[src/rtl/bus_arbiter_ctrl.sv]
// Two-master round-robin bus arbiter with address decode and slave-ready handshake.
// Optional watchdog: define BUS_TIMEOUT_EN to force an error after TIMEOUT cycles without ready.
module bus_arbiter_ctrl #(
    parameter int         ADDR_W      = 16,
    parameter int         DATA_W      = 32,
    parameter logic [3:0] SLV1_REGION = 4'h0,
    parameter logic [3:0] SLV2_REGION = 4'h1,
    parameter int         TIMEOUT     = 16
) (
    input  logic              clk,
    input  logic              rst,
    input  logic              req_m1,
    input  logic              req_m2,
    input  logic [ADDR_W-1:0] addr_m1,
    input  logic [ADDR_W-1:0] addr_m2,
    input  logic [DATA_W-1:0] wdata_m1,
    input  logic [DATA_W-1:0] wdata_m2,
    output logic              gnt_m1,
    output logic              gnt_m2,
    output logic              done_m1,
    output logic              done_m2,
    output logic              err_m1,
    output logic              err_m2,
    output logic [ADDR_W-1:0] HADDR,
    output logic [DATA_W-1:0] HWDATA,
    output logic              hsel_1,
    output logic              hsel_2,
    input  logic              sl_rdy_1,
    input  logic              sl_rdy_2,
    input  logic              slrsp_1,
    input  logic              slrsp_2
);

    typedef enum logic [1:0] {
        S_IDLE = 2'd0,
        S_ADDR = 2'd1,
        S_WAIT = 2'd2,
        S_DONE = 2'd3
    } state_t;

    state_t            state_q, state_d;
    logic              ptr_q, ptr_d;          // 0: favour M1, 1: favour M2
    logic              owner_q, owner_d;      // 0: M1 owns the bus, 1: M2
    logic              sel1_q, sel1_d;
    logic              sel2_q, sel2_d;
    logic              xfer_err_q, xfer_err_d;
    logic              err_m1_q, err_m1_d;
    logic              err_m2_q, err_m2_d;
    logic [ADDR_W-1:0] haddr_q, haddr_d;
    logic [DATA_W-1:0] hwdata_q, hwdata_d;

    logic              any_req;
    logic              win_m2;
    logic [ADDR_W-1:0] win_addr;
    logic [DATA_W-1:0] win_wdata;
    logic [3:0]        win_region;
    logic              dec_s1;
    logic              dec_s2;
    logic              sel_rdy;
    logic              sel_rsp;
    logic              busy;
    logic              timeout_hit;

    // Arbitration: a lone requester always wins; on contention the pointer decides.
    assign any_req    = req_m1 | req_m2;
    assign win_m2     = req_m2 & (~req_m1 | ptr_q);
    assign win_addr   = win_m2 ? addr_m2 : addr_m1;
    assign win_wdata  = win_m2 ? wdata_m2 : wdata_m1;
    assign win_region = win_addr[ADDR_W-1 -: 4];

    // Slave 1 takes priority if both regions are configured identically.
    assign dec_s1 = (win_region == SLV1_REGION);
    assign dec_s2 = ~dec_s1 & (win_region == SLV2_REGION);

    // Only the decoded slave's handshake is observed.
    assign sel_rdy = (sel1_q & sl_rdy_1) | (sel2_q & sl_rdy_2);
    assign sel_rsp = (sel1_q & slrsp_1) | (sel2_q & slrsp_2);
    assign busy    = (state_q == S_ADDR) || (state_q == S_WAIT);

`ifdef BUS_TIMEOUT_EN
    localparam int CNT_W = (TIMEOUT > 1) ? $clog2(TIMEOUT) : 1;

    logic [CNT_W-1:0] cnt_q, cnt_d;

    // Counts cycles spent in ADDR+WAIT; restarts from zero on every transfer.
    always_comb begin
        cnt_d = '0;
        if (busy) begin
            cnt_d = cnt_q + 1'b1;
        end
    end

    always_ff @(posedge clk or negedge rst) begin
        if (!rst) begin
            cnt_q <= '0;
        end else begin
            cnt_q <= cnt_d;
        end
    end

    assign timeout_hit = (cnt_q == CNT_W'(TIMEOUT - 1));
`else
    // Without the watchdog a transfer waits for ready indefinitely; TIMEOUT is unused.
    if (TIMEOUT < 1) begin : g_timeout_unused
    end
    assign timeout_hit = 1'b0;
`endif

    // State register
    always_ff @(posedge clk or negedge rst) begin
        if (!rst) begin
            state_q    <= S_IDLE;
            ptr_q      <= 1'b0;
            owner_q    <= 1'b0;
            sel1_q     <= 1'b0;
            sel2_q     <= 1'b0;
            xfer_err_q <= 1'b0;
            err_m1_q   <= 1'b0;
            err_m2_q   <= 1'b0;
            haddr_q    <= '0;
            hwdata_q   <= '0;
        end else begin
            state_q    <= state_d;
            ptr_q      <= ptr_d;
            owner_q    <= owner_d;
            sel1_q     <= sel1_d;
            sel2_q     <= sel2_d;
            xfer_err_q <= xfer_err_d;
            err_m1_q   <= err_m1_d;
            err_m2_q   <= err_m2_d;
            haddr_q    <= haddr_d;
            hwdata_q   <= hwdata_d;
        end
    end

    // Next-state logic
    always_comb begin
        state_d    = state_q;
        ptr_d      = ptr_q;
        owner_d    = owner_q;
        sel1_d     = sel1_q;
        sel2_d     = sel2_q;
        xfer_err_d = xfer_err_q;
        err_m1_d   = err_m1_q;
        err_m2_d   = err_m2_q;
        haddr_d    = haddr_q;
        hwdata_d   = hwdata_q;

        unique case (state_q)
            S_IDLE: begin
                if (any_req) begin
                    owner_d  = win_m2;
                    haddr_d  = win_addr;
                    hwdata_d = win_wdata;
                    sel1_d   = dec_s1;
                    sel2_d   = dec_s2;
                    if (dec_s1 || dec_s2) begin
                        xfer_err_d = 1'b0;
                        state_d    = S_ADDR;
                    end else begin
                        xfer_err_d = 1'b1;
                        state_d    = S_DONE;
                    end
                end
            end
            S_ADDR, S_WAIT: begin
                if (sel_rdy) begin
                    xfer_err_d = sel_rsp;
                    state_d    = S_DONE;
                end else if (timeout_hit) begin
                    xfer_err_d = 1'b1;
                    state_d    = S_DONE;
                end else begin
                    state_d = S_WAIT;
                end
            end
            S_DONE: begin
                // Latch the reported status so it persists until this master's next done.
                if (owner_q) begin
                    err_m2_d = xfer_err_q;
                end else begin
                    err_m1_d = xfer_err_q;
                end
                ptr_d   = ~owner_q;
                sel1_d  = 1'b0;
                sel2_d  = 1'b0;
                state_d = S_IDLE;
            end
            default: begin
                state_d = S_IDLE;
            end
        endcase
    end

    // Output logic
    always_comb begin
        gnt_m1  = 1'b0;
        gnt_m2  = 1'b0;
        done_m1 = 1'b0;
        done_m2 = 1'b0;
        err_m1  = err_m1_q;
        err_m2  = err_m2_q;
        hsel_1  = 1'b0;
        hsel_2  = 1'b0;
        HADDR   = haddr_q;
        HWDATA  = hwdata_q;

        if (state_q != S_IDLE) begin
            gnt_m1 = ~owner_q;
            gnt_m2 = owner_q;
        end

        if (busy) begin
            hsel_1 = sel1_q;
            hsel_2 = sel2_q;
        end

        // The fresh status is visible in the same cycle as the done pulse.
        if (state_q == S_DONE) begin
            if (owner_q) begin
                done_m2 = 1'b1;
                err_m2  = xfer_err_q;
            end else begin
                done_m1 = 1'b1;
                err_m1  = xfer_err_q;
            end
        end
    end

endmodule

[config.mk]
export PLATFORM = asap7
export DESIGN_NAME = bus_arbiter_ctrl
export DESIGN_NICKNAME = d
export VERILOG_FILES = /design/src/rtl/bus_arbiter_ctrl.sv
export SDC_FILE = /design/constraint.sdc
export NUM_CORES = 1
export LEC_CHECK = 0
export BUFFER_PORTS_ARGS = -buffer_cell BUFx2_ASAP7_75t_R
export CORE_ASPECT_RATIO = 0.5
export CORE_UTILIZATION = 50
export CORNER = TC
export DETAILED_ROUTE_END_ITERATION = 8
export PLACE_DENSITY = 0.88
export SLEW_MARGIN = 20
export SYNTH_ARGS = -nofsm -noshare
export SYNTH_HDL_FRONTEND = slang
export SYNTH_SLANG_ARGS = --single-unit
[constraint.sdc]
# times in ps, capacitances in fF
create_clock -name clk -period 240 [get_ports clk]
set_input_delay 24 -clock clk [delete_from_list [all_inputs] [get_ports clk]]
set_output_delay 24 -clock clk [all_outputs]
set_load 5 [all_outputs]
[asap7_excerpts/config.mk]
# From asap7/config.mk (excerpt)
# A value set with ?= is a default, which the design's own settings replace.
export DONT_USE_CELLS          = *x1p*_ASAP7* *xp*_ASAP7*
export DONT_USE_CELLS          += SDF* ICG*
export IO_PLACER_H             ?= M4
export IO_PLACER_V             ?= M5
export PLACE_DENSITY ?= 0.60
export MIN_ROUTING_LAYER       ?= M2
export MIN_CLK_ROUTING_LAYER   ?= M4
export MAX_ROUTING_LAYER       ?= M7
[asap7_excerpts/tech.lef]
# From asap7/lef/asap7_tech_1x_201209.lef (excerpt)
LAYER M2
  TYPE ROUTING ;
  DIRECTION HORIZONTAL ;
  WIDTH 0.018 ;
  PITCH 0.045 0.036 ;
END M2
LAYER M3
  TYPE ROUTING ;
  DIRECTION VERTICAL ;
  PITCH 0.036 ;
  WIDTH 0.018 ;
END M3
LAYER M4
  TYPE ROUTING ;
  DIRECTION HORIZONTAL ;
  PITCH 0.048 ;
  WIDTH 0.024 ;
END M4
LAYER M5
  TYPE ROUTING ;
  DIRECTION VERTICAL ;
  PITCH 0.048 ;
  WIDTH 0.024 ;
END M5
LAYER M6
  TYPE ROUTING ;
  DIRECTION HORIZONTAL ;
  PITCH 0.064 ;
  WIDTH 0.032 ;
END M6
LAYER M7
  TYPE ROUTING ;
  DIRECTION VERTICAL ;
  PITCH 0.064 ;
  WIDTH 0.032 ;
  TYPE ROUTING ;
  DIRECTION VERTICAL ;
END M7
# From asap7/lef/asap7sc7p5t_28_R_1x_220121a.lef (excerpt)
SITE asap7sc7p5t
  CLASS CORE ;
  SIZE 0.054 BY 0.270 ;
END asap7sc7p5t
[asap7_excerpts/setRC.tcl]
# From asap7/setRC.tcl (excerpt)
# Resistance in kohm and capacitance in fF, per um of wire. Final timing uses extracted values instead.
set_layer_rc -layer M2 -resistance 4.62311E-02 -capacitance 1.84542E-01
set_layer_rc -layer M3 -resistance 3.63251E-02 -capacitance 1.53955E-01
set_layer_rc -layer M4 -resistance 2.03083E-02 -capacitance 1.89434E-01
set_layer_rc -layer M5 -resistance 1.93005E-02 -capacitance 1.71593E-01
set_layer_rc -layer M6 -resistance 1.18619E-02 -capacitance 1.76146E-01
set_layer_rc -layer M7 -resistance 1.25311E-02 -capacitance 1.47030E-01
set_wire_rc -signal -resistance 3.23151E-02 -capacitance 1.73323E-01
set_wire_rc -clock -resistance 5.13971E-02 -capacitance 1.44549E-01
[asap7_excerpts/cells.lib]
/* Parts of the Liberty data used for synthesis and timing (excerpt, values as in the source). It
   holds, for a selection of cell families, the type with the most total area after synthesis of run
   1. Some cells of the worst setup path after layout of run 1 are included. Some of that path's
   arcs have their delay table, in full. All files have the units and conditions of the first. Other
   cells, attributes and tables are omitted. */
/* asap7/lib/NLDM/asap7sc7p5t_AO_RVT_TT_nldm_211120.lib.gz */
library (asap7sc7p5t_AO_RVT_TT_nldm_211120) {
  delay_model : table_lookup;
  capacitive_load_unit (1,ff);
  leakage_power_unit : "1pW";
  time_unit : "1ps";
  voltage_unit : "1V";
  nom_temperature : 25;
  nom_voltage : 0.7;
  operating_conditions (PVT_0P7V_25C) {
    process : 1;
    temperature : 25;
    voltage : 0.7;
  }
  cell (AO21x1_ASAP7_75t_R) {
    area : 0.08748;
    leakage_power () {
      value : 121.333;
    }
    pin (Y) {
      direction : output;
      function : "(A1 * A2) + (B)";
    }
    pin (A1) {
      direction : input;
      capacitance : 0.556025;
    }
    pin (A2) {
      direction : input;
      capacitance : 0.57002;
    }
    pin (B) {
      direction : input;
      capacitance : 0.570737;
    }
  }
}
/* asap7/lib/NLDM/asap7sc7p5t_OA_RVT_TT_nldm_211120.lib.gz */
library (asap7sc7p5t_OA_RVT_TT_nldm_211120) {
  cell (OA21x2_ASAP7_75t_R) {
    area : 0.10206;
    leakage_power () {
      value : 177.822;
    }
    pin (Y) {
      direction : output;
      function : "(A1 * B) + (A2 * B)";
    }
    pin (A1) {
      direction : input;
      capacitance : 0.554684;
    }
    pin (A2) {
      direction : input;
      capacitance : 0.584891;
    }
    pin (B) {
      direction : input;
      capacitance : 0.572654;
    }
  }
}
/* asap7/lib/NLDM/asap7sc7p5t_SEQ_RVT_TT_nldm_220123.lib */
library (asap7sc7p5t_SEQ_RVT_TT_nldm_220123) {
  lu_table_template (delay_template_7x7) {
    variable_1 : input_net_transition;
    variable_2 : total_output_net_capacitance;
  }
  cell (DFFASRHQNx1_ASAP7_75t_R) {
    area : 0.37908;
    leakage_power () {
      value : 288.555;
    }
    pin (QN) {
      direction : output;
      function : "IQN";
      timing () {
        related_pin : "CLK";
        timing_sense : non_unate;
        timing_type : rising_edge;
        cell_rise (delay_template_7x7) {
          index_1 ("5, 10, 20, 40, 80, 160, 320");
          index_2 ("0.72, 1.44, 2.88, 5.76, 11.52, 23.04, 46.08");
          values ( \
            "51.286, 56.4726, 65.0016, 79.1087, 103.387, 149.391, 240.437", \
            "53.0107, 58.1956, 66.7304, 80.8384, 105.117, 151.12, 242.151", \
            "56.3661, 61.5683, 70.0939, 84.197, 108.496, 154.343, 245.679", \
            "61.9452, 67.1315, 75.668, 89.7751, 114.05, 160.054, 251.087", \
            "69.8395, 75.034, 83.5705, 97.6775, 121.97, 167.944, 259.157", \
            "80.5917, 85.7686, 94.3048, 108.414, 132.658, 178.637, 269.669", \
            "94.6007, 99.7828, 108.309, 122.414, 146.703, 192.672, 283.54" \
          );
        }
      }
    }
    pin (CLK) {
      direction : input;
      capacitance : 0.462899;
    }
    pin (D) {
      direction : input;
      capacitance : 0.561679;
    }
    pin (RESETN) {
      direction : input;
      capacitance : 0.73979;
    }
    pin (SETN) {
      direction : input;
      capacitance : 1.07945;
    }
    ff (IQN,IQNN) {
      clear : "!SETN";
      clocked_on : "CLK";
      next_state : "!D";
      preset : "!RESETN";
    }
  }
}
/* asap7/lib/NLDM/asap7sc7p5t_SIMPLE_RVT_TT_nldm_211120.lib.gz */
library (asap7sc7p5t_SIMPLE_RVT_TT_nldm_211120) {
  lu_table_template (delay_template_7x7_x1) {
    variable_1 : input_net_transition;
    variable_2 : total_output_net_capacitance;
  }
  cell (AND2x4_ASAP7_75t_R) {
    area : 0.1458;
    pin (Y) {
      direction : output;
      function : "(A * B)";
      timing () {
        related_pin : "A";
        timing_sense : positive_unate;
        timing_type : combinational;
        cell_fall (delay_template_7x7_x1) {
          index_1 ("5, 10, 20, 40, 80, 160, 320");
          index_2 ("2.88, 5.76, 11.52, 23.04, 46.08, 92.16, 184.32");
          values ( \
            "19.2919, 22.3736, 27.6542, 37.3684, 56.2823, 93.8755, 168.938", \
            "21.0385, 24.1266, 29.4089, 39.1253, 58.0468, 95.6436, 170.705", \
            "24.7494, 27.8549, 33.1097, 42.8362, 61.7515, 99.3478, 174.413", \
            "31.4456, 34.5488, 39.899, 49.642, 68.5522, 106.17, 181.228", \
            "40.9609, 44.3947, 49.9435, 59.8441, 78.7816, 116.308, 191.364", \
            "54.641, 58.378, 64.2611, 74.2872, 93.2623, 130.94, 205.854", \
            "73.4681, 77.7705, 84.2527, 94.7185, 113.777, 151.309, 226.454" \
          );
        }
      }
    }
    pin (A) {
      direction : input;
      capacitance : 1.02282;
    }
    pin (B) {
      direction : input;
      capacitance : 0.986417;
    }
  }
  cell (NOR2x2_ASAP7_75t_R) {
    area : 0.1458;
    pin (Y) {
      direction : output;
      function : "(!A * !B)";
      timing () {
        related_pin : "B";
        timing_sense : negative_unate;
        timing_type : combinational;
        cell_rise (delay_template_7x7_x1) {
          index_1 ("5, 10, 20, 40, 80, 160, 320");
          index_2 ("1.44, 2.88, 5.76, 11.52, 23.04, 46.08, 92.16");
          values ( \
            "8.34589, 11.2507, 17.0118, 28.2723, 50.7796, 95.738, 185.601", \
            "9.89096, 12.8734, 18.6496, 29.9308, 52.5435, 97.4514, 187.264", \
            "12.4282, 16.01, 21.7877, 33.1574, 55.6265, 100.49, 190.381", \
            "15.8227, 20.4957, 27.949, 39.6375, 62.1807, 107.256, 196.874", \
            "20.1114, 26.5314, 36.6688, 52.0416, 75.9927, 120.925, 210.315", \
            "25.5267, 34.1195, 47.5992, 68.4126, 100.217, 147.987, 238.288", \
            "32.1251, 43.3743, 61.5303, 89.5269, 132.023, 196.224, 293.337" \
          );
        }
      }
    }
    pin (A) {
      direction : input;
      capacitance : 1.93079;
    }
    pin (B) {
      direction : input;
      capacitance : 2.05083;
    }
  }
}
; Use of the excerpt's cells after synthesis of run 1
[synth_cell_usage]
columns = cell, count, total_area_um2
row1 = DFFASRHQNx1, 57, 21.608
row2 = OA21x2, 49, 5.001
row3 = AO21x1, 51, 4.461
row4 = other types (23), 213, 16.942
row5 = total, 370, 48.012

; Worst setup path after layout of run 1, arc by arc
; With extracted wires. A load is pins plus wire; the timer also models wire resistance, so a delay can differ from the table's value at that load.
[layout_path_start]
path_type = flip-flop to output port
launch_clock_arrival_ps = 61.0
[layout_path_arcs]
columns = cell, arc, edges, input_wire_delay_ps, input_slew_ps, fanout, load_cap_fF, cell_delay_ps, out_arrival_ps
row1 = DFFASRHQNx1, CLK to QN, rise to rise, 0.0, 19.9, 5, 4.96, 79.9, 140.9
row2 = NOR2x2, A to Y, rise to fall, 0.7, 59.2, 3, 2.56, 24.4, 165.9
row3 = AND2x4, A to Y, fall to fall, 0.3, 24.6, 3, 3.81, 27.2, 193.5
row4 = NOR2x2, B to Y, fall to rise, 0.3, 11.8, 1, 1.27, 10.0, 203.7
row5 = AOI21x1, B to Y, rise to fall, 0.1, 11.5, 2, 1.32, 10.3, 214.1
row6 = BUFx3, A to Y, fall to fall, 0.1, 21.0, 1, 5.10, 27.2, 241.4
[layout_capture]
t_arrival_ps = 241.9
required_time_ps = 216.0
setup_slack_ps = -25.9

==> flow_metrics.tcl, run 1 <==
set metrics [dict create \
    avgSynthCellArea_sq_um 0.130 \
    area_growth_pct 39.4 \
    synth.distinct_cells 26 \
    clk_pin_slew_ps 20 \
    antenna_cells 0 \
    multi_input_area_sq_um 21.7 \
    portBuffers 159 \
    cp.arrival_ps 242 \
    fp-row-count 25 \
    layout.area.seq_sq_um 21.6 \
    finalNetCount 712 \
    clock_path_buffers 2 \
    overflow 0 \
    hold_viol_final 0 \
    violations "setup timing" \
    vdd_drop_max_mv 6.79 \
    r2r_slack_ps 2 \
    initial_core_util 0.515 \
    avgViaCountPerCell 6.44 \
    grtUsageTotal 0.103 \
    synthCells 370 \
    grtUsagem3 0.200 \
    slew-limit-headroom 0.706 \
    drv_slew 0 \
    grt_pass1_vias 4091 \
    cts-root-buf "BUFx4" \
    p_per_area_nw_per_um2 29300 \
    skew_ps 3.23 \
    cts_sinks 57 \
    drc_errors 0 \
    m4_usage 0.0424 \
    drive_above_1_share 0.525 \
    clk_latency_ps 61 \
    netlist_area_sq_um 48.0 \
    ys_warn_count 1 \
    boundaryPins 160 \
    hold_class "input port to register" \
    dp_slack_ps 8.90 \
    htree_levels 3 \
    grt_max_degree 33 \
    leakage_nw 49.5 \
    gp_congestion 0.559 \
    synth-seq-cells 57 \
    fin_crit_ps 266 \
    critPathKind "register to output pin" \
    cts_made_buffers 9 \
    ant_nets 0 \
    crit_path_start_kind "register" \
    rsz0062_at_grt "yes" \
    wl_um 1200 \
    cts_tree "done" \
    yosysSeqAreaShare 0.450 \
    final_common_cell "BUFx2" \
    fp.dieW_um 15.9 \
    crit_required_ps 216 \
    routed-via-count 4271 \
    die_area_sq_um 142 \
    tightest_slew_ps 94.0 \
    post-route-period-util 1.11 \
    grt_pass1_wl_um 1830 \
    die_h_um 8.93 \
    drt_iter0_markers 126 \
    most-common-layout-cells "BUFx2, DFFASRHQNx1, TIEHIx1" \
    setup_slack_ps -25.9 \
    place_hpwl_um 912 \
    end_kind "output pin" \
    post_drt_wl_per_cell_um 1.81 \
    timing.hold.ws_ps 3.02 \
    maxCapViolations 0 \
    setup-violations-final 8 \
    status "finished with violations" \
    grt_busiest_layer "M2" \
    grtUsagem2 0.206 \
    nFillCells 544 \
    fmax_mhz 3760 \
    cp_max_fo 5 \
    firstDrtPassIters 2 \
    fp.coreArea_sq_um 93.3 \
]
==> flip-flops by register name (all words and copies together) (netlist names) <==
signal and flops:
HADDR 16, HWDATA 32, err_m1_q 1, err_m2_q 1, owner_q 1, ptr_q 1, sel1_q 1, sel2_q 1
state_q 2, xfer_err_q 1
==> power by group <==
| part | switching [mW] | internal (mW) | total (mW) |
|---|---|---|---|
| logic | 0.615 | 0.559 | 1.17 |
| registers | 0.0511 | 0.496 | 0.547 |
| clock network | 0.107 | 0.131 | 0.238 |
| total | 0.773 | 1.19 | 1.96 |
==> cells in the mapped netlist <==
library cell,count,area [sq um]
OA21x2,49,5.00
OR3x1,4,0.350
AO221x1,2,0.292
BUFx3,5,0.437
AO22x1,1,0.131
AO21x2,1,0.102
XNOR2x2,1,0.160
BUFx2,18,1.31
TIEHIx1,1,0.0437
AND2x2,3,0.262
AO21x1,51,4.46
AO32x1,1,0.117
OAI21x1,3,0.350
AOI21x1,2,0.233
INVx1,56,2.45
INVx2,1,0.0583
AND3x1,49,4.29
NOR2x1,6,0.525
OR5x1,1,0.117
AOI211x1,1,0.175
NAND2x1,2,0.175
DFFASRHQNx1,57,21.6
OA211x2,1,0.117
BUFx6f,4,0.583
AO31x2,2,0.467
OR2x2,48,4.20
==> final timing paths <==
check                             start          to  depth (start not counted)
hold / removal             wdata_m1[24]  HWDATA[24]                          3
min in group asynchronous           rst   HADDR[15]                          4
setup reg to reg             state_q[0]  xfer_err_q                          4
setup / recovery             state_q[0]      err_m1                          5
max in group asynchronous           rst    HADDR[5]                          4
hold reg to reg                err_m2_q    err_m2_q                          2
==> what timing repair did <==
item                       CTS  global route
setup endpoints to repair    8            50
hold endpoints to repair    23            12
gates resized for setup      8             0
hold buffers                 4            12
pin swaps                    2             1
setup buffers                5             3
==> critical path, cell delays in order (launching register included) <==
cell         delay (ps)
DFFASRHQNx1          80
NOR2x2               24
AND2x4               27
NOR2x2               10
AOI21x1              10
BUFx3                27
==> through the flow <==
stage          cell area, sq um  TNS, ps  cells  utilization  power, mW
4_1_cts                    65.8     -105    648        0.705       1.95
3_3_place_gp               62.9        0    623        0.674       1.67
2_1_floorplan              50.5        0    426            -       1.43
6_report                   66.9     -113    663        0.717       1.96
5_1_grt                    66.9     -185    663        0.717       2.02
3_5_place_dp               62.9        0    623        0.674       1.68
==> logic make-up (layout without fill, tap and decap cells) <==
logic type      after synthesis  in the layout  synth area share
compound gates              114            114             0.238
flops                        57             57             0.450
simple gates                113            113             0.206
xor+xnor                      1              1           0.00334
other cells                   1             57          0.000911
buf+inv                      84            271             0.101
==> routing by layer <==
metal / up-vias / wire, um
M1: 1628 / -
M2: 2166 / 370
M3: 348 / 552
M4: 129 / 147
M5: 0 / 127
M6: 0 / 0
M7: - / 0
==> cell type report <==
cell class              instances  share of cell area
multi-input cells             228               0.324
well taps                      50              0.0218
clock buffers                  13              0.0246
tie cells                      57              0.0373
flip-flops and latches         57               0.323
inverters                      57              0.0375
repair buffers                198               0.228
clock inverters                 3             0.00370
Power figures use the tool's default switching activity.
==> run 2: changes to the inputs <==
--- a/config.mk
+++ b/config.mk
@@ -5,12 +5,13 @@
 export SDC_FILE = /design/constraint.sdc
 export NUM_CORES = 1
 export LEC_CHECK = 0
-export BUFFER_PORTS_ARGS = -buffer_cell BUFx2_ASAP7_75t_R
 export CORE_ASPECT_RATIO = 0.5
-export CORE_UTILIZATION = 50
+export CORE_UTILIZATION = 31
 export CORNER = TC
 export DETAILED_ROUTE_END_ITERATION = 8
-export PLACE_DENSITY = 0.88
+export DONT_BUFFER_PORTS = 1
+export PLACE_DENSITY = 0.52
+export REMOVE_ABC_BUFFERS = 1
 export SLEW_MARGIN = 20
 export SYNTH_ARGS = -nofsm -noshare
 export SYNTH_HDL_FRONTEND = slang
==> run 2 against run 1 <==
  * The flow still finishes with violations (setup timing)
  * Total power shrank 5.0%
  * Clock skew grew 0.73 ps
  * Flip-flop and latch count unchanged
  * Largest power group unchanged
==> flow_metrics.tcl, run 2 (synthesis gave the netlist of run 1 again) <==
set metrics [dict create \
    status "finished with violations" \
    violations "setup timing" \
    drc_errors 0 \
    multi_input_area_sq_um 22.0 \
    wl_m4_um 103 \
    area_growth_pct 32.9 \
    wl_um 1270 \
    firstDrtPassIters 4 \
    fp.coreArea_sq_um 152 \
    post_drt_wl_per_cell_um 2.06 \
    finalNetCount 654 \
    critPathKind "register to output pin" \
    crit_required_ps 216 \
    drv_slew 0 \
    rsz0062_at_grt "yes" \
    nFillCells 790 \
    fp-row-count 32 \
    fmax_mhz 3840 \
    setup-violations-final 6 \
    clk_pin_slew_ps 21 \
    fin_area_sq_um 63.8 \
    cts_tree "done" \
    cp.arrival_ps 236 \
    dpl.cell_count 477 \
    end_kind "output pin" \
    p_comb_frac 0.565 \
    die_h_um 10.8 \
    die_area_sq_um 212 \
    topRoutingLayerUsed "M5" \
    timing.hold.ws_ps 0.610 \
    grt_max_degree 58 \
    wl_m2_um 471 \
    layout.area.seq_sq_um 21.6 \
    grt_pass1_wl_um 1900 \
    r2r_start "state_q[0]" \
    slew-limit-headroom 0.638 \
    maxCapViolations 0 \
    most-common-layout-cells "BUFx2, DFFASRHQNx1, TIEHIx1" \
    initial_core_util 0.317 \
    fin_crit_ps 260 \
    routed-via-count 4014 \
    portBuffers 0 \
    drive_above_1_share 0.487 \
    post-route-period-util 1.08 \
    ant_nets 0 \
    dp_slack_ps 7.01 \
    sw_frac_of_total 0.400 \
    switchingPower_uw 745 \
    final_common_cell "BUFx2" \
    grtUsageTotal 0.0722 \
    skew_ps 3.96 \
    worstSetupStartpoint "state_q[1]" \
    tns_ps -86.5 \
    hold_class "input port to asynchronous set/reset pin" \
    post_dp_cell_area_sq_um 51.3 \
    leakage_nw 46.7 \
    grt_pass1_vias 3906 \
    overflow 0 \
    stdcell_count 618 \
    fp.dieW_um 19.6 \
    hold_viol_final 0 \
    avgViaCountPerCell 6.50 \
    crit_path_start_kind "register" \
    cts_sinks 57 \
    p_clk_frac 0.141 \
    htree_levels 3 \
    vdd_drop_max_mv 4.86 \
    gp_congestion 0.541 \
    cts_made_buffers 9 \
    wl_m3_um 564 \
    drt_iter0_markers 86 \
    tightest_slew_ps 116 \
    cp_max_fo 2 \
    p_per_area_nw_per_um2 29200 \
    clk_latency_ps 61 \
    boundaryPins 160 \
    antenna_cells 0 \
    place_hpwl_um 852 \
    clock_path_buffers 2 \
    largest_register_ffs 32 \
    setup_slack_ps -20.3 \
    p_seq_frac 0.294 \
    cts-root-buf "BUFx4" \
    p_int_mw 1.12 \
]
[run 2: cell count changes in the layout (fill, tap and decap cells not counted), moves of 2 or more]
| cell | change |
|---|---|
| NOR2x2 | +4 |
| BUFx10 | +2 |
| INVx1 | -2 |
| NOR2x1 | -4 |
| BUFx8 | +2 |
| BUFx2 | -56 |
| BUFx3 | -6 |
[run 2: final timing paths]
check                                  end  slack (ps)  depth (start not counted)
worst max-delay path                err_m2         -20                          5
worst min-delay path              HADDR[3]         0.6                          3
worst max register to register  xfer_err_q          -2                          6
worst min register to register    err_m2_q          73                          1
max in group asynchronous        HWDATA[7]         192                          3
min in group clk                HWDATA[26]           2                          3
[run 2: power groups by stage]
stage | Clock (mW) | Sequential [mW] | Combinational [mW]
2_1_floorplan | 0 | 0.550 | 0.838
3_3_place_gp | 0 | 0.554 | 0.944
3_5_place_dp | 0 | 0.554 | 0.949
4_1_cts | 0.266 | 0.547 | 1.02
5_1_grt | 0.276 | 0.555 | 1.10
6_report | 0.262 | 0.548 | 1.05
[run 2: timing repair]
action | in CTS | in global routing
endpoints found under the hold margin | 110 | 15
setup buffers | 5 | 5
pin swaps | 2 | 6
hold buffers | 101 | 16
setup endpoints to repair | 6 | 49
[run 2: through the flow]
step / power [mW] / util
6_report: 1.86 / 0.421
5_1_grt: 1.93 / 0.421
4_1_cts: 1.84 / 0.408
3_5_place_dp: 1.50 / 0.339
3_3_place_gp: 1.50 / 0.339
2_1_floorplan: 1.39 / -
[run 2: layout make-up]
| type | instances | area share |
|---|---|---|
| Multi-Input combinational cell | 228 | 0.344 |
| Sequential cell | 57 | 0.339 |
| Timing Repair Buffer | 140 | 0.176 |
| Inverter | 57 | 0.0402 |
| Tie cell | 57 | 0.0391 |
| Clock buffer | 15 | 0.0322 |
| Tap cell | 64 | 0.0292 |
[run 2: worst max-delay path, cell delays in order, from the launching register on]
cell	delay, ps
DFFASRHQNx1	64
BUFx3	27
NOR2x2	12
BUFx3	21
AND3x1	27
AOI21x1	24
[run 2: metal layers]
metal  global-route usage  vias to the layer above
M7                      0                        -
M6                      0                        0
M5                 0.0396                        0
M4                 0.0292                      136
M3                  0.141                      279
M2                  0.146                     2088
M1                      -                     1511
==> run 3: changes to the inputs <==
--- a/config.mk
+++ b/config.mk
@@ -5,6 +5,7 @@
 export SDC_FILE = /design/constraint.sdc
 export NUM_CORES = 1
 export LEC_CHECK = 0
+export ABC_AREA = 1
 export CORE_ASPECT_RATIO = 0.5
 export CORE_UTILIZATION = 31
 export CORNER = TC
==> run 3 against run 2 <==
  * The flow still finishes with violations (setup timing)
  * Die area fell by 1.9%
  * Worst hold slack better by 0.84 ps
  * Sequential power down 4.0%
  * Global-route usage increased by 0.27 points
  * Total power shrank 1.6%
  * Count of clock-buffer cells in the layout is 1 lower
  * Maximum frequency rose by 2.1%
  * Cell area increased by 3.9%
  * Synthesized area is 2.2% lower
  * Combinational power hardly changed
  * Largest cell class is now registers
==> flow_metrics.tcl, run 3 <==
set metrics [dict create \
    wl_m3_um 645 \
    end_kind "output pin" \
    synth_top_area_cell "DFFASRHQNx1" \
    leakage_nw 50.3 \
    critPathKind "register to output pin" \
    die_h_um 10.7 \
    cts_made_buffers 9 \
    clk_pin_slew_ps 21 \
    grt_max_degree 58 \
    rsz0062_at_grt "yes" \
    synthSimpleGateAreaFrac 0.154 \
    power_mw 1.83 \
    synth_fa_ha_area_frac 0 \
    die_area_sq_um 208 \
    cp_max_fo 4 \
    synth.distinct_cells 22 \
    fp-row-count 31 \
    grt_pass1_vias 3933 \
    htree_levels 3 \
    most-common-layout-cells "BUFx2, INVx1, DFFASRHQNx1, TIEHIx1, OR3x1" \
    avgViaCountPerCell 6.69 \
    final_common_cell "BUFx2" \
    status "finished with violations" \
    area_growth_pct 41.2 \
    netlist_area_sq_um 47.0 \
    drv_slew 0 \
    yosysMostFrequentCell "INVx1" \
    post_dp_cell_area_sq_um 50.8 \
    setup_slack_ps -15.1 \
    cts_tree "done" \
    slew-limit-headroom 0.699 \
    ys_warn_count 1 \
    synth-seq-cells 57 \
    drc_errors 0 \
    wl_m4_um 117 \
    place_hpwl_um 856 \
    initial_core_util 0.324 \
    setup-violations-final 51 \
    overflow 0 \
    synth_comb_area_leader "compound AO/OA/AOI/OAI gates" \
    synth_flop_cell "DFFASRHQNx1" \
    post_drt_wl_per_cell_um 2.23 \
    wl_m2_um 476 \
    portBuffers 0 \
    fin_crit_ps 255 \
    wl_um 1380 \
    hold_viol_final 0 \
    crit_path_start_kind "register" \
    synth_commonest_cells "INVx1, DFFASRHQNx1, OR3x1" \
    antenna_cells 0 \
    vdd_drop_max_mv 5.92 \
    fp.dieW_um 19.4 \
    fmax_mhz 3920 \
    drt_iter0_markers 97 \
    hold_class "input port to asynchronous set/reset pin" \
    tightest_slew_ps 96.3 \
    fp.coreArea_sq_um 145 \
    clock_path_buffers 2 \
    firstDrtPassIters 3 \
    finalNetCount 654 \
    nFillCells 771 \
    crit_required_ps 216 \
    p_per_area_nw_per_um2 27600 \
    violations "setup timing" \
    grtUsageTotal 0.0750 \
    boundaryPins 160 \
    gp_congestion 0.547 \
    skew_ps 3.80 \
    avgSynthCellArea_sq_um 0.139 \
    maxCapViolations 0 \
    grt_pass1_wl_um 1920 \
    largest_register_ffs 32 \
    cp.arrival_ps 231 \
    drive_above_1_share 0.522 \
    async_flop_share 1.00 \
    ant_nets 0 \
    post-route-period-util 1.06 \
    fin_area_sq_um 66.3 \
    cts-root-buf "BUFx4" \
    clk_latency_ps 61 \
    synth_compound_area_frac 0.279 \
    routed-via-count 4124 \
    yosysSeqAreaShare 0.460 \
    synth_xor_area_frac 0 \
    cts_sinks 57 \
    ys_top_cells_by_area "DFFASRHQNx1, AO22x2, OA21x2, OR3x1, INVx1" \
    synth_top_area_frac 0.460 \
    synthCells 337 \
]
run 3: cell type report:
class	count	area [sq um]	area share
multi-input combinational	187	20.8	0.314
clock inverter	1	0.0729	0.00110
clock buffer	14	1.82	0.0275
tap	62	1.81	0.0273
timing repair buffer	171	14.7	0.221
sequential	57	21.6	0.326
tie	57	2.49	0.0376
inverter	67	3.02	0.0455
run 3: report_power, final:
part / switching (mW) / internal [mW]
clock: 0.103 / 0.141
combinational: 0.615 / 0.447
sequential: 0.0473 / 0.479
total: 0.765 / 1.07
run 3: cell families (layout without fill, tap and decap cells):
kind of cell | after synthesis | in the layout
AO/OA/AOI/OAI | 109 | 109
buffers and inverters | 92 | 253
AND/OR/NAND/NOR | 78 | 78
flip-flops | 57 | 57
other | 1 | 57
run 3: final timing paths:
| kind | startpoint | end | slack, ps | cells past startpoint |
|---|---|---|---|---|
| min in group clk | wdata_m1[6] | HWDATA[6] | 3 | 3 |
| hold / removal | rst | HADDR[14] | 1 | 3 |
| max in group asynchronous | rst | HWDATA[16] | 200 | 3 |
| hold reg to reg | ptr_q | ptr_q | 72 | 2 |
| setup / recovery | state_q[0] | err_m2 | -15 | 5 |
| setup reg to reg | state_q[1] | HWDATA[12] | -9 | 7 |
run 3: worst max-delay path, cell delays in order, from the launching register on:
cell and delay, ps:
DFFASRHQNx1 67, INVx2 15, NAND2x2 18, NOR2x2 18
NOR2x1 12, AO21x2 37
run 3: metal layers:
layer / vias to the layer above / part of all wire / track usage
M7: - / 0 / 0
M6: 0 / 0 / 0
M5: 0 / 0.098 / 0.0421
M4: 135 / 0.085 / 0.0305
M3: 292 / 0.47 / 0.150
M2: 2205 / 0.35 / 0.146
M1: 1492 / - / -
run 3: timing repair:
action                     4_1_cts  5_1_grt
pin swaps                        2        4
hold endpoints to repair       108       31
hold buffers                   101       31
gates cloned                     0        6
setup endpoints to repair        6       54
setup buffers                    9        9
run 3: metrics by stage:
step / hold WS (ps) / instances / util / setup slack (ps) / setup TNS [ps]
6_report: 1.45 / 616 / 0.457 / -15.1 / -295
3_3_place_gp: 3.99 / 445 / 0.350 / 7.47 / 0
5_1_grt: -0.148 / 616 / 0.457 / -24.9 / -635
3_5_place_dp: 3.86 / 445 / 0.350 / 3.50 / 0
2_1_floorplan: 2.84 / 368 / - / -201 / -8886
4_1_cts: -7.82 / 570 / 0.423 / -20.1 / -90.0
